**src/rtl/pulse_pkg.sv**
```systemverilog
// Shared types and default constants for the multi-channel pulse timer.
// Channel mode encoding and the channel-index width helper live here.
package pulse_pkg;

   typedef enum logic {
      MODE_CONT    = 1'b0,
      MODE_ONESHOT = 1'b1
   } mode_e;

   localparam int unsigned DEF_NCH    = 4;
   localparam int unsigned DEF_WIDTH  = 8;
   localparam int unsigned DEF_PERIOD = 3;

   // Width of the channel-select field; never narrower than one bit.
   function automatic int unsigned ch_width(input int unsigned n);
      return (n > 1) ? $clog2(n) : 1;
   endfunction

endpackage

```
**src/rtl/pulse_chan.sv**
```systemverilog
// One timer channel: counts 0..period while running, flags terminal count,
// and either wraps (continuous) or stops (one-shot) at the end of a period.
module pulse_chan
   import pulse_pkg::*;
#(
   parameter int unsigned WIDTH          = DEF_WIDTH,
   parameter int unsigned DEFAULT_PERIOD = DEF_PERIOD
) (
   input  logic             clk,
   input  logic             rst,
   input  logic             en,
   input  logic             start,
   input  logic             cfg_we,
   input  logic [WIDTH-1:0] cfg_period,
   input  mode_e            cfg_mode,
   output logic             done,
   output logic             running
);

   logic [WIDTH-1:0] count_q, count_d;
   logic [WIDTH-1:0] period_q, period_d;
   mode_e            mode_q, mode_d;
   logic             running_q, running_d;

   // Configuration and arming act regardless of en; configuration wins over
   // counting, and a same-cycle start re-arms the freshly written channel.
   always_comb begin
      count_d   = count_q;
      period_d  = period_q;
      mode_d    = mode_q;
      running_d = running_q;
      if (cfg_we) begin
         period_d  = cfg_period;
         mode_d    = cfg_mode;
         count_d   = '0;
         running_d = start;
      end else if (start && !running_q) begin
         running_d = 1'b1;
         count_d   = '0;
      end else if (en && running_q) begin
         if (count_q < period_q) begin
            count_d = count_q + WIDTH'(1);
         end else begin
            count_d = '0;
            if (mode_q == MODE_ONESHOT) begin
               running_d = 1'b0;
            end
         end
      end
   end

   always_ff @(posedge clk) begin
      if (rst) begin
         count_q   <= '0;
         period_q  <= WIDTH'(DEFAULT_PERIOD);
         mode_q    <= MODE_CONT;
         running_q <= 1'b1;
      end else begin
         count_q   <= count_d;
         period_q  <= period_d;
         mode_q    <= mode_d;
         running_q <= running_d;
      end
   end

   assign done    = running_q && (count_q == period_q);
   assign running = running_q;

endmodule

```
**src/rtl/pulse_timer.sv**
```systemverilog
// NCH independent pulse timer channels sharing a global enable and a single
// configuration write port addressed by cfg_ch.
module pulse_timer
   import pulse_pkg::*;
#(
   parameter int unsigned NCH            = DEF_NCH,
   parameter int unsigned WIDTH          = DEF_WIDTH,
   parameter int unsigned DEFAULT_PERIOD = DEF_PERIOD
) (
   input  logic                     clk,
   input  logic                     rst,
   input  logic                     en,
   input  logic [NCH-1:0]           start,
   input  logic                     cfg_we,
   input  logic [ch_width(NCH)-1:0] cfg_ch,
   input  logic [WIDTH-1:0]         cfg_period,
   input  logic                     cfg_mode,
   output logic [NCH-1:0]           done,
   output logic [NCH-1:0]           running
);

   localparam int unsigned CW = ch_width(NCH);

   logic [NCH-1:0] cfg_we_ch;
   mode_e          cfg_mode_e;

   assign cfg_mode_e = mode_e'(cfg_mode);

   // Indices at or above NCH match no channel, so such writes are dropped.
   always_comb begin
      cfg_we_ch = '0;
      for (int unsigned i = 0; i < NCH; i++) begin
         cfg_we_ch[i] = cfg_we && (cfg_ch == CW'(i));
      end
   end

   for (genvar g = 0; g < NCH; g++) begin : g_ch
      pulse_chan #(
         .WIDTH          (WIDTH),
         .DEFAULT_PERIOD (DEFAULT_PERIOD)
      ) u_chan (
         .clk        (clk),
         .rst        (rst),
         .en         (en),
         .start      (start[g]),
         .cfg_we     (cfg_we_ch[g]),
         .cfg_period (cfg_period),
         .cfg_mode   (cfg_mode_e),
         .done       (done[g]),
         .running    (running[g])
      );
   end

endmodule

```
**config.mk**
```make
export PLATFORM = ihp-sg13g2
export DESIGN_NAME = pulse_timer
export DESIGN_NICKNAME = d
export VERILOG_FILES = /design/src/rtl/pulse_pkg.sv /design/src/rtl/pulse_chan.sv /design/src/rtl/pulse_timer.sv
export SDC_FILE = /design/constraint.sdc
export NUM_CORES = 1
export LEC_CHECK = 0
export BUFFER_PORTS_ARGS = -buffer_cell sg13g2_buf_4
export CORE_AREA = 20 20 221 184
export CTS_BUF_LIST = sg13g2_buf_8
export DETAILED_ROUTE_END_ITERATION = 6
export DIE_AREA = 0 0 241 204
export GPL_ROUTABILITY_DRIVEN = 0
export HOLD_SLACK_MARGIN = 0.05
export PLACE_DENSITY_LB_ADDON = 0.08
export SETUP_SLACK_MARGIN = 0.3
export SLEW_MARGIN = 20
export SYNTH_ARGS = -nofsm -noshare
export SYNTH_HDL_FRONTEND = slang
export SYNTH_SLANG_ARGS = --single-unit
```
**constraint.sdc**
```tcl
create_clock -name clk -period 1.9 [get_ports clk]
set_clock_uncertainty 0.1 [all_clocks]
set_input_delay 0.38 -clock clk [delete_from_list [all_inputs] [get_ports clk]]
set_output_delay 0.38 -clock clk [all_outputs]
set_load 0.02 [all_outputs]
```
==> results of run 1 <==
[final cells by class]
cell class	instances	area (um^2)	area share, %
multi-input combinational	388	3870	42.1
sequential	72	3580	39.0
timing repair buffer	60	646	7.02
tie	72	523	5.68
clock buffer	17	401	4.36
inverter	24	132	1.44
clock inverter	8	43.5	0.474
[per-layer routing]
layer | global-route usage, % | share of wire, % | up-vias
Metal4 | 0 | 0.70 | 0
Metal5 | 0 | 0 | -
Metal3 | 7.44 | 43 | 31
Metal2 | 11.3 | 56 | 1558
Metal1 | - | - | 1946
[metrics by stage]
stage / cell area [um^2] / worst slack (ps)
after floorplan: 8440 / 523
after global placement: 8500 / 231
after detailed placement: 8500 / 198
after CTS: 9110 / 165
after global routing: 9200 / 103
final: 9200 / 196
[placed cells by master, fill, tap and decap left out, drive strengths merged, types with 3 or more instances in the layout]
cell	Yosys	routed
dfrbpq	72	72
xnor2	32	32
mux2	7	7
and3	3	3
inv	24	32
nor3	7	7
nor4	9	9
a21o	3	3
nand2b	33	33
nand4	14	14
nand2	81	81
tiehi	1	72
a21oi	51	51
a22oi	7	7
and4	6	6
buf	36	77
and2	8	8
or2	9	9
nor2b	25	25
nor2	37	37
nand3	21	21
o21ai	17	17
xor2	13	13
[cell families after synthesis]
family	Yosys count	share of synthesized area, %
buffers and inverters	60	6.98
other	1	0.0916
xor gates and xnor gates	45	8.24
DFF	72	44.5
and+or+nand+nor	257	28.9
AOI/OAI and AO/OA	79	9.61
muxes	7	1.60
[registers in the layout, indices dropped and copies added (netlist names)]
signal / count
g_ch.u_chan.count_q: 32
g_ch.u_chan.mode_q: 4
g_ch.u_chan.period_q: 32
g_ch.u_chan.running: 4
[critical path: stages (launching register included)]
cell and delay (ps):
dfrbpq_1 220, xnor2_1 110, nand4_1 90, buf_2 120
nor4_2 150, and4_1 190, buf_4 110
[worst max-delay path by stage]
stage / depth (start not counted) / endpoint / startpoint
2_1_floorplan: 6 / done[0] / g_ch[0].u_chan.count_q[5]
3_3_place_gp: 7 / g_ch[0].u_chan.count_q[3] / cfg_we
6_report: 6 / done[0] / g_ch[0].u_chan.period_q[5]
4_1_cts: 5 / done[3] / g_ch[3].u_chan.period_q[7]
3_5_place_dp: 7 / g_ch[0].u_chan.count_q[4] / cfg_we
5_1_grt: 6 / done[0] / g_ch[0].u_chan.period_q[5]
[power breakdown]
group          internal (mW)  switching [mW]
logic                  0.106           0.146
clock network          0.663           0.455
registers               2.08          0.0334
[timing repair]
| item | CTS | global route |
|---|---|---|
| resized for setup | 25 | 10 |
| setup buffers | 13 | 7 |
| gates cloned | 0 | 0 |
| pin swaps | 9 | 8 |
| hold buffers | 0 | 0 |
| setup endpoints to repair | 4 | 4 |
==> flow_summary.json, run 1 <==
{
  "cts_tree": "done",
  "grt_max_degree": 17,
  "regToRegStartpoint": "g_ch[2].u_chan.period_q[4]",
  "antenna_found_initial": 0,
  "vias_per_cell": 5.51,
  "core_area_mm2": 0.0319,
  "end_kind": "output pin",
  "htreeDepth": 4,
  "yosys.area.top_type_share_pct": 44.5,
  "crit_required_ps": 1420,
  "ff2ff_path_depth": 7,
  "drt_wl_total_um": 16100,
  "dp_hpwl_um": 11900,
  "cp-start-kind": "flip-flop",
  "drc": 0,
  "rr_endpoint": "g_ch[2].u_chan.count_q[7]",
  "drv_fanout": 1,
  "synth.distinct_cells": 36,
  "powerDensity_mw_per_mm2": 379,
  "drv_slew": 0,
  "finish.utilization_pct": 28.9,
  "vias": 3535,
  "fmax_mhz": 587,
  "hold_path_depth": 2,
  "finalSetupTns_ps": 0,
  "yosysMostFrequentCell": "nand2_1",
  "taps": 0,
  "hold-worst-slack_ps": 200,
  "peakVddDrop_v": 0.00740,
  "dpl.cell_count": 596,
  "layout-drive-gt1-share_pct": 15.1,
  "synth-seq-area-share_pct": 44.5,
  "drt-metal2-wl_um": 8960,
  "ys_ff_latch": 72,
  "ant_nets": 0,
  "ys_top_cells_by_count": "nand2_1, dfrbpq_1, a21oi_1, nand2b_1, xnor2_1",
  "yosysWarningCount": 1,
  "final_hold_viol_count": 0,
  "rows": 42,
  "synth_area_leaders": "dfrbpq_1, nand2_1, xnor2_1",
  "wl_per_cell_um": 25.0,
  "hold_path_startpoint": "g_ch[2].u_chan.mode_q",
  "max-cap-violations": 0,
  "start_util_pct": 24.9,
  "grt_pass1_vias": 3662,
  "slew_headroom_pct": 88.2,
  "fin_crit_ps": 1700,
  "cts_made_buffers": 17,
  "setup_viol": 0,
  "min_to": "g_ch[2].u_chan.mode_q",
  "n_antenna_cell": 0,
  "status": "complete, but fails checks",
  "clock_sinks": 72,
  "die_x_um": 241,
  "dr.pass1.iters": 4,
  "grt_overflow": 0,
  "min-delay-path-class": "flip-flop to flip-flop",
  "syn-cell-area_mm2": 0.00792,
  "ctsLongestPathBuffers": 2,
  "grt_usage_pct": 4.58,
  "nFillCells": 2183,
  "p_leak_nw": 1450,
  "synth_area_leader_cell": "dfrbpq_1",
  "fin_crit_sh_pct": 89.7,
  "rsz0062_at_grt": "true",
  "synthFlopType": "dfrbpq_1",
  "die_area_mm2": 0.0492,
  "nets": 654,
  "grt_pass1_wl_um": 24800,
  "crit_type": "flip-flop to output pin",
  "syn_avg_cell_area_um2": 15.2,
  "stdcell_count": 641,
  "violations": "max-fanout violations",
  "die_height_um": 204,
  "wl_metal3_um": 6980,
  "clkLatencyLatePin_ps": 240,
  "ios": 27,
  "cts_root_buf": "buf_8",
  "worst_slew_pin_slew_ps": 297,
  "clkTransAtPathRegs_ps": 30,
  "port_buffers": 26,
  "cp.arrival_ps": 1220,
  "critPathMaxFanout": 4,
  "p_total_mw": 3.48,
  "drtIter0Drc": 108,
  "syn_inst": 521,
  "areaGrowthSynthToFinish_pct": 16.1,
  "wl_metal4_um": 112,
  "rrSetupSlack_ps": 530
}
No activity file was read; power rests on OpenSTA's default activity.
==> inputs of run 2 (changes only) <==
Settings changed: PLACE_DENSITY_LB_ADDON 0.08 to not set.
==> flow_summary.json, run 2 (synthesized netlist as in run 1, its figures left out) <==
{
  "wl_per_cell_um": 22.5,
  "switching_share_pct": 17.6,
  "rows": 42,
  "drt_wl_total_um": 14700,
  "fin_crit_sh_pct": 88.1,
  "die_x_um": 241,
  "ant_nets": 0,
  "cts_tree": "done",
  "start_util_pct": 24.9,
  "finalWorstSetupSlack_ps": 225,
  "dr.pass1.iters": 4,
  "critPathMaxFanout": 4,
  "status": "complete, but fails checks",
  "clkTransAtPathRegs_ps": 30,
  "top_regs": "g_ch.u_chan.count_q x32, g_ch.u_chan.period_q x32",
  "final_common_cell": "nand2_1",
  "grt_usage_pct": 4.11,
  "worst_slew_pin_slew_ps": 306,
  "drv_slew": 0,
  "setup_viol": 0,
  "clock_power_share_pct": 31.7,
  "rsz0062_at_grt": "true",
  "drc": 0,
  "crit_type": "flip-flop to output pin",
  "crit_start": "g_ch[0].u_chan.period_q[5]",
  "vias": 3590,
  "powerDensity_mw_per_mm2": 372,
  "fmax_mhz": 597,
  "vias_per_cell": 5.47,
  "antenna_found_initial": 0,
  "grt_overflow": 0,
  "die_height_um": 204,
  "layout-drive-gt1-share_pct": 15.1,
  "port_buffers": 26,
  "core_area_mm2": 0.0319,
  "dp_hpwl_um": 10800,
  "min-delay-path-class": "flip-flop to flip-flop",
  "ctsLongestPathBuffers": 2,
  "fin_crit_ps": 1670,
  "grt_max_degree": 17,
  "internal_power_mw": 2.85,
  "slew_headroom_pct": 87.8,
  "n_antenna_cell": 0,
  "max-cap-violations": 0,
  "violations": "max-fanout violations",
  "drtIter0Drc": 131,
  "combPwrFrac_pct": 7.3,
  "seq_power_share_pct": 61.0,
  "end_kind": "output pin",
  "clock_sinks": 72,
  "crit_required_ps": 1420,
  "dpl_worst_slack_ps": 235,
  "cp.arrival_ps": 1190,
  "grt_pass1_wl_um": 22900,
  "hold_path_startpoint": "g_ch[0].u_chan.mode_q",
  "final_hold_viol_count": 0,
  "p_leak_nw": 1450,
  "peakVddDrop_v": 0.00929,
  "power_switching_uw": 610,
  "cts_root_buf": "buf_8",
  "drv_fanout": 1,
  "clkLatencyLatePin_ps": 230,
  "finalSetupTns_ps": 0,
  "regToRegStartpoint": "g_ch[2].u_chan.count_q[4]",
  "taps": 0,
  "nFillCells": 2159,
  "die_area_mm2": 0.0492,
  "nets": 669,
  "grt_pass1_vias": 3678,
  "areaGrowthSynthToFinish_pct": 17.6,
  "cts_made_buffers": 17,
  "mostFrequentLayoutCells": "nand2_1, tiehi, a21oi_1",
  "hold_buffers": 0,
  "cp-start-kind": "flip-flop",
  "ios": 27,
  "htreeDepth": 4
}
==> run 2: changes by cell type in the layout (fill, tap and decap cells not counted) <==
cell / before / now
buf_1: 32 / 47
dfrbpq_1: 42 / 40
dfrbpq_2: 30 / 32
buf_4: 24 / 23
buf_8: 19 / 20
==> run 2: what timing repair did <==
item,4_1_cts,5_1_grt
cloned,0,0
gates resized for setup,32,6
setup buffers,22,12
pin swaps,13,10
endpoints found under the setup margin,4,4
==> run 2: critical path: stages, from the launching register on <==
cell and delay [ps]:
dfrbpq_2 200, xnor2_1 100, nand4_1 130, buf_2 120, nor4_2 130, and4_1 200, buf_8 90
==> run 2: per-layer routing <==
metal / vias up / GRT usage, % / wire length [um]
Metal5: - / 0 / 0
Metal1: 1961 / - / -
Metal2: 1567 / 9.78 / 7760
Metal3: 62 / 6.94 / 6650
Metal4: 0 / 0 / 314
==> run 2: worst paths after layout <==
kind	to	slack (ps)	cells past startpoint
worst max-delay path	done[0]	230	6
worst min-delay path	g_ch[0].u_chan.mode_q	200	2
worst min register to register	g_ch[0].u_chan.mode_q	200	2
worst max register to register	g_ch[2].u_chan.count_q[7]	560	7
==> run 2: layout make-up <==
type,instances,area (um^2),share of cell area (%)
flip-flops and latches,72,3590,38.5
multi-input cells,388,3870,41.5
inverters,24,132,1.42
clock inverters,8,43.5,0.467
tie cells,72,523,5.61
repair buffers,75,764,8.20
clock buffers,17,401,4.30
==> run 2: per-stage QoR <==
step           area, um^2  utilization [%]  std cells  power, mW  hold WS [ps]
5_1_grt              9320             29.2        656       3.58           196
6_report             9320             29.2        656       3.46           200
3_3_place_gp         8510             26.7        597       2.36           188
2_1_floorplan        8440                -        592       2.30           178
3_5_place_dp         8510             26.7        597       2.36           196
4_1_cts              9200             28.9        644       3.47           198
==> run 2: power by group through the flow <==
stage,logic (mW),registers (mW),clock network [mW]
after floorplan,0.187,2.11,0
after global placement,0.234,2.12,0
after detailed placement,0.236,2.13,0
after CTS,0.246,2.11,1.12
after global routing,0.284,2.11,1.18
final,0.254,2.11,1.10
==> inputs of run 3 (changes only) <==
--- a/config.mk
+++ b/config.mk
@@ -8,6 +8,6 @@
 export BUFFER_PORTS_ARGS = -buffer_cell sg13g2_buf_4
-export CORE_AREA = 20 20 221 184
+export CORE_AREA = 18 18 219 182
 export CTS_BUF_LIST = sg13g2_buf_8
 export DETAILED_ROUTE_END_ITERATION = 6
-export DIE_AREA = 0 0 241 204
+export DIE_AREA = 0 0 237 200
 export GPL_ROUTABILITY_DRIVEN = 0
@@ -15,2 +15,3 @@
 export SETUP_SLACK_MARGIN = 0.3
+export SKIP_LAST_GASP = 1
 export SLEW_MARGIN = 20
==> constraint.sdc (replaced) <==
create_clock -name clk -period 1.9 [get_ports clk]
set_clock_uncertainty 0.1 [all_clocks]
set_input_delay 0.475 -clock clk [delete_from_list [all_inputs] [get_ports clk]]
set_output_delay 0.475 -clock clk [all_outputs]
set_load 0.02 [all_outputs]
==> flow_summary.json, run 3 (synthesized netlist as in run 1, its figures left out) <==
{
  "setup_viol": 0,
  "drc": 0,
  "critPathMaxFanout": 4,
  "peakVddDrop_v": 0.00539,
  "port_buffers": 26,
  "crit_type": "flip-flop to output pin",
  "top_regs": "g_ch.u_chan.count_q x32, g_ch.u_chan.period_q x32",
  "clkLatencyLatePin_ps": 230,
  "rows": 43,
  "wl_metal3_um": 6440,
  "min_to": "g_ch[2].u_chan.mode_q",
  "n_antenna_cell": 0,
  "die_x_um": 237,
  "regToRegStartpoint": "g_ch[2].u_chan.count_q[7]",
  "dpl_worst_slack_ps": 266,
  "p_leak_nw": 1490,
  "dr.pass1.iters": 4,
  "hold_buffers": 0,
  "grt_usage_pct": 4.28,
  "antenna_found_initial": 0,
  "wl_per_cell_um": 22.3,
  "finish.utilization_pct": 28.7,
  "grt_overflow": 0,
  "drt_wl_total_um": 14700,
  "violations": "max-fanout violations",
  "clock_sinks": 72,
  "areaGrowthSynthToFinish_pct": 18.1,
  "drv_slew": 0,
  "crit_required_ps": 1320,
  "drv_fanout": 1,
  "slew_headroom_pct": 88.6,
  "vias": 3537,
  "finalSetupTns_ps": 0,
  "hold_path_depth": 2,
  "rsz0062_at_grt": "true",
  "vias_per_cell": 5.38,
  "rrSetupSlack_ps": 560,
  "clkTransAtPathRegs_ps": 30,
  "die_height_um": 200,
  "core_area_mm2": 0.0326,
  "fmax_mhz": 571,
  "drt-metal2-wl_um": 8060,
  "hold-worst-slack_ps": 203,
  "ant_nets": 0,
  "cts_root_buf": "buf_8",
  "min-delay-path-class": "flip-flop to flip-flop",
  "powerDensity_mw_per_mm2": 370,
  "nets": 671,
  "taps": 0,
  "htreeDepth": 4,
  "final_hold_viol_count": 0,
  "rr_endpoint": "g_ch[2].u_chan.count_q[7]",
  "fin_crit_ps": 1750,
  "worst_slew_pin_slew_ps": 285,
  "start_util_pct": 24.3,
  "cp-start-kind": "flip-flop",
  "grt_max_degree": 17,
  "cts_made_buffers": 17,
  "die_area_mm2": 0.0474,
  "final_common_cell": "nand2_1",
  "hold_path_startpoint": "g_ch[2].u_chan.mode_q",
  "drtIter0Drc": 126,
  "max-cap-violations": 0,
  "grt_pass1_wl_um": 23200,
  "mostFrequentLayoutCells": "nand2_1, tiehi, a21oi_1",
  "cp.arrival_ps": 1180,
  "ctsLongestPathBuffers": 2,
  "status": "complete, but fails checks",
  "finalWorstSetupSlack_ps": 150,
  "ios": 27,
  "layout-drive-gt1-share_pct": 16.4,
  "dp_hpwl_um": 10700,
  "ff2ff_path_depth": 7,
  "cts_tree": "done",
  "fin_crit_sh_pct": 92.1,
  "end_kind": "output pin",
  "wl_metal4_um": 181,
  "grt_pass1_vias": 3706
}
## run 3: worst max-delay path: stages, from the launching register on
cell and delay, ps:
dfrbpq_2 200, xnor2_1 90, nand4_1 190, nor4_2 170
and4_1 200, buf_8 90
## run 3: per-layer routing
layer / vias to the layer above / share of wire, % / global-route usage, %
Metal1: 1977 / - / -
Metal2: 1521 / 55 / 10.6
Metal3: 39 / 44 / 6.93
Metal4: 0 / 1.2 / 0
Metal5: - / 0 / 0
## run 3: final cells by class
| class | instances | area (um^2) |
|---|---|---|
| fillers | 2222 | 23300 |
| multi-input cells | 388 | 3880 |
| flip-flops and latches | 72 | 3600 |
| repair buffers | 77 | 782 |
| tie cells | 72 | 523 |
| clock buffers | 17 | 401 |
| inverters | 24 | 132 |
| clock inverters | 8 | 43.5 |
## run 3: stage by stage
step           instance area [um^2]  instances  power, mW
6_report                       9360        658       3.46
5_1_grt                        9360        658       3.58
4_1_cts                        9290        654       3.48
3_5_place_dp                   8510        597       2.36
3_3_place_gp                   8510        597       2.36
2_1_floorplan                  8440        592       2.30
## run 3: worst max-delay path by stage
stage,endpoint,from
floorplan,done[0],g_ch[0].u_chan.count_q[5]
global placement,done[0],g_ch[0].u_chan.count_q[5]
detailed placement,done[0],g_ch[0].u_chan.count_q[5]
CTS,done[0],g_ch[0].u_chan.period_q[6]
global route,done[3],g_ch[3].u_chan.period_q[6]
finish,done[3],g_ch[3].u_chan.period_q[6]
## run 3: timing repair
action / CTS / global route
endpoints found under the setup margin: 4 / 4
endpoints found under the hold margin: 0 / 0
pin swaps: 14 / 5
setup buffers: 32 / 4
resized for setup: 42 / 3
## run 3: report_power, final
group	total [mW]	internal [mW]	switching (mW)
Clock	1.09	0.663	0.431
Combinational	0.256	0.109	0.146
Sequential	2.11	2.08	0.0307
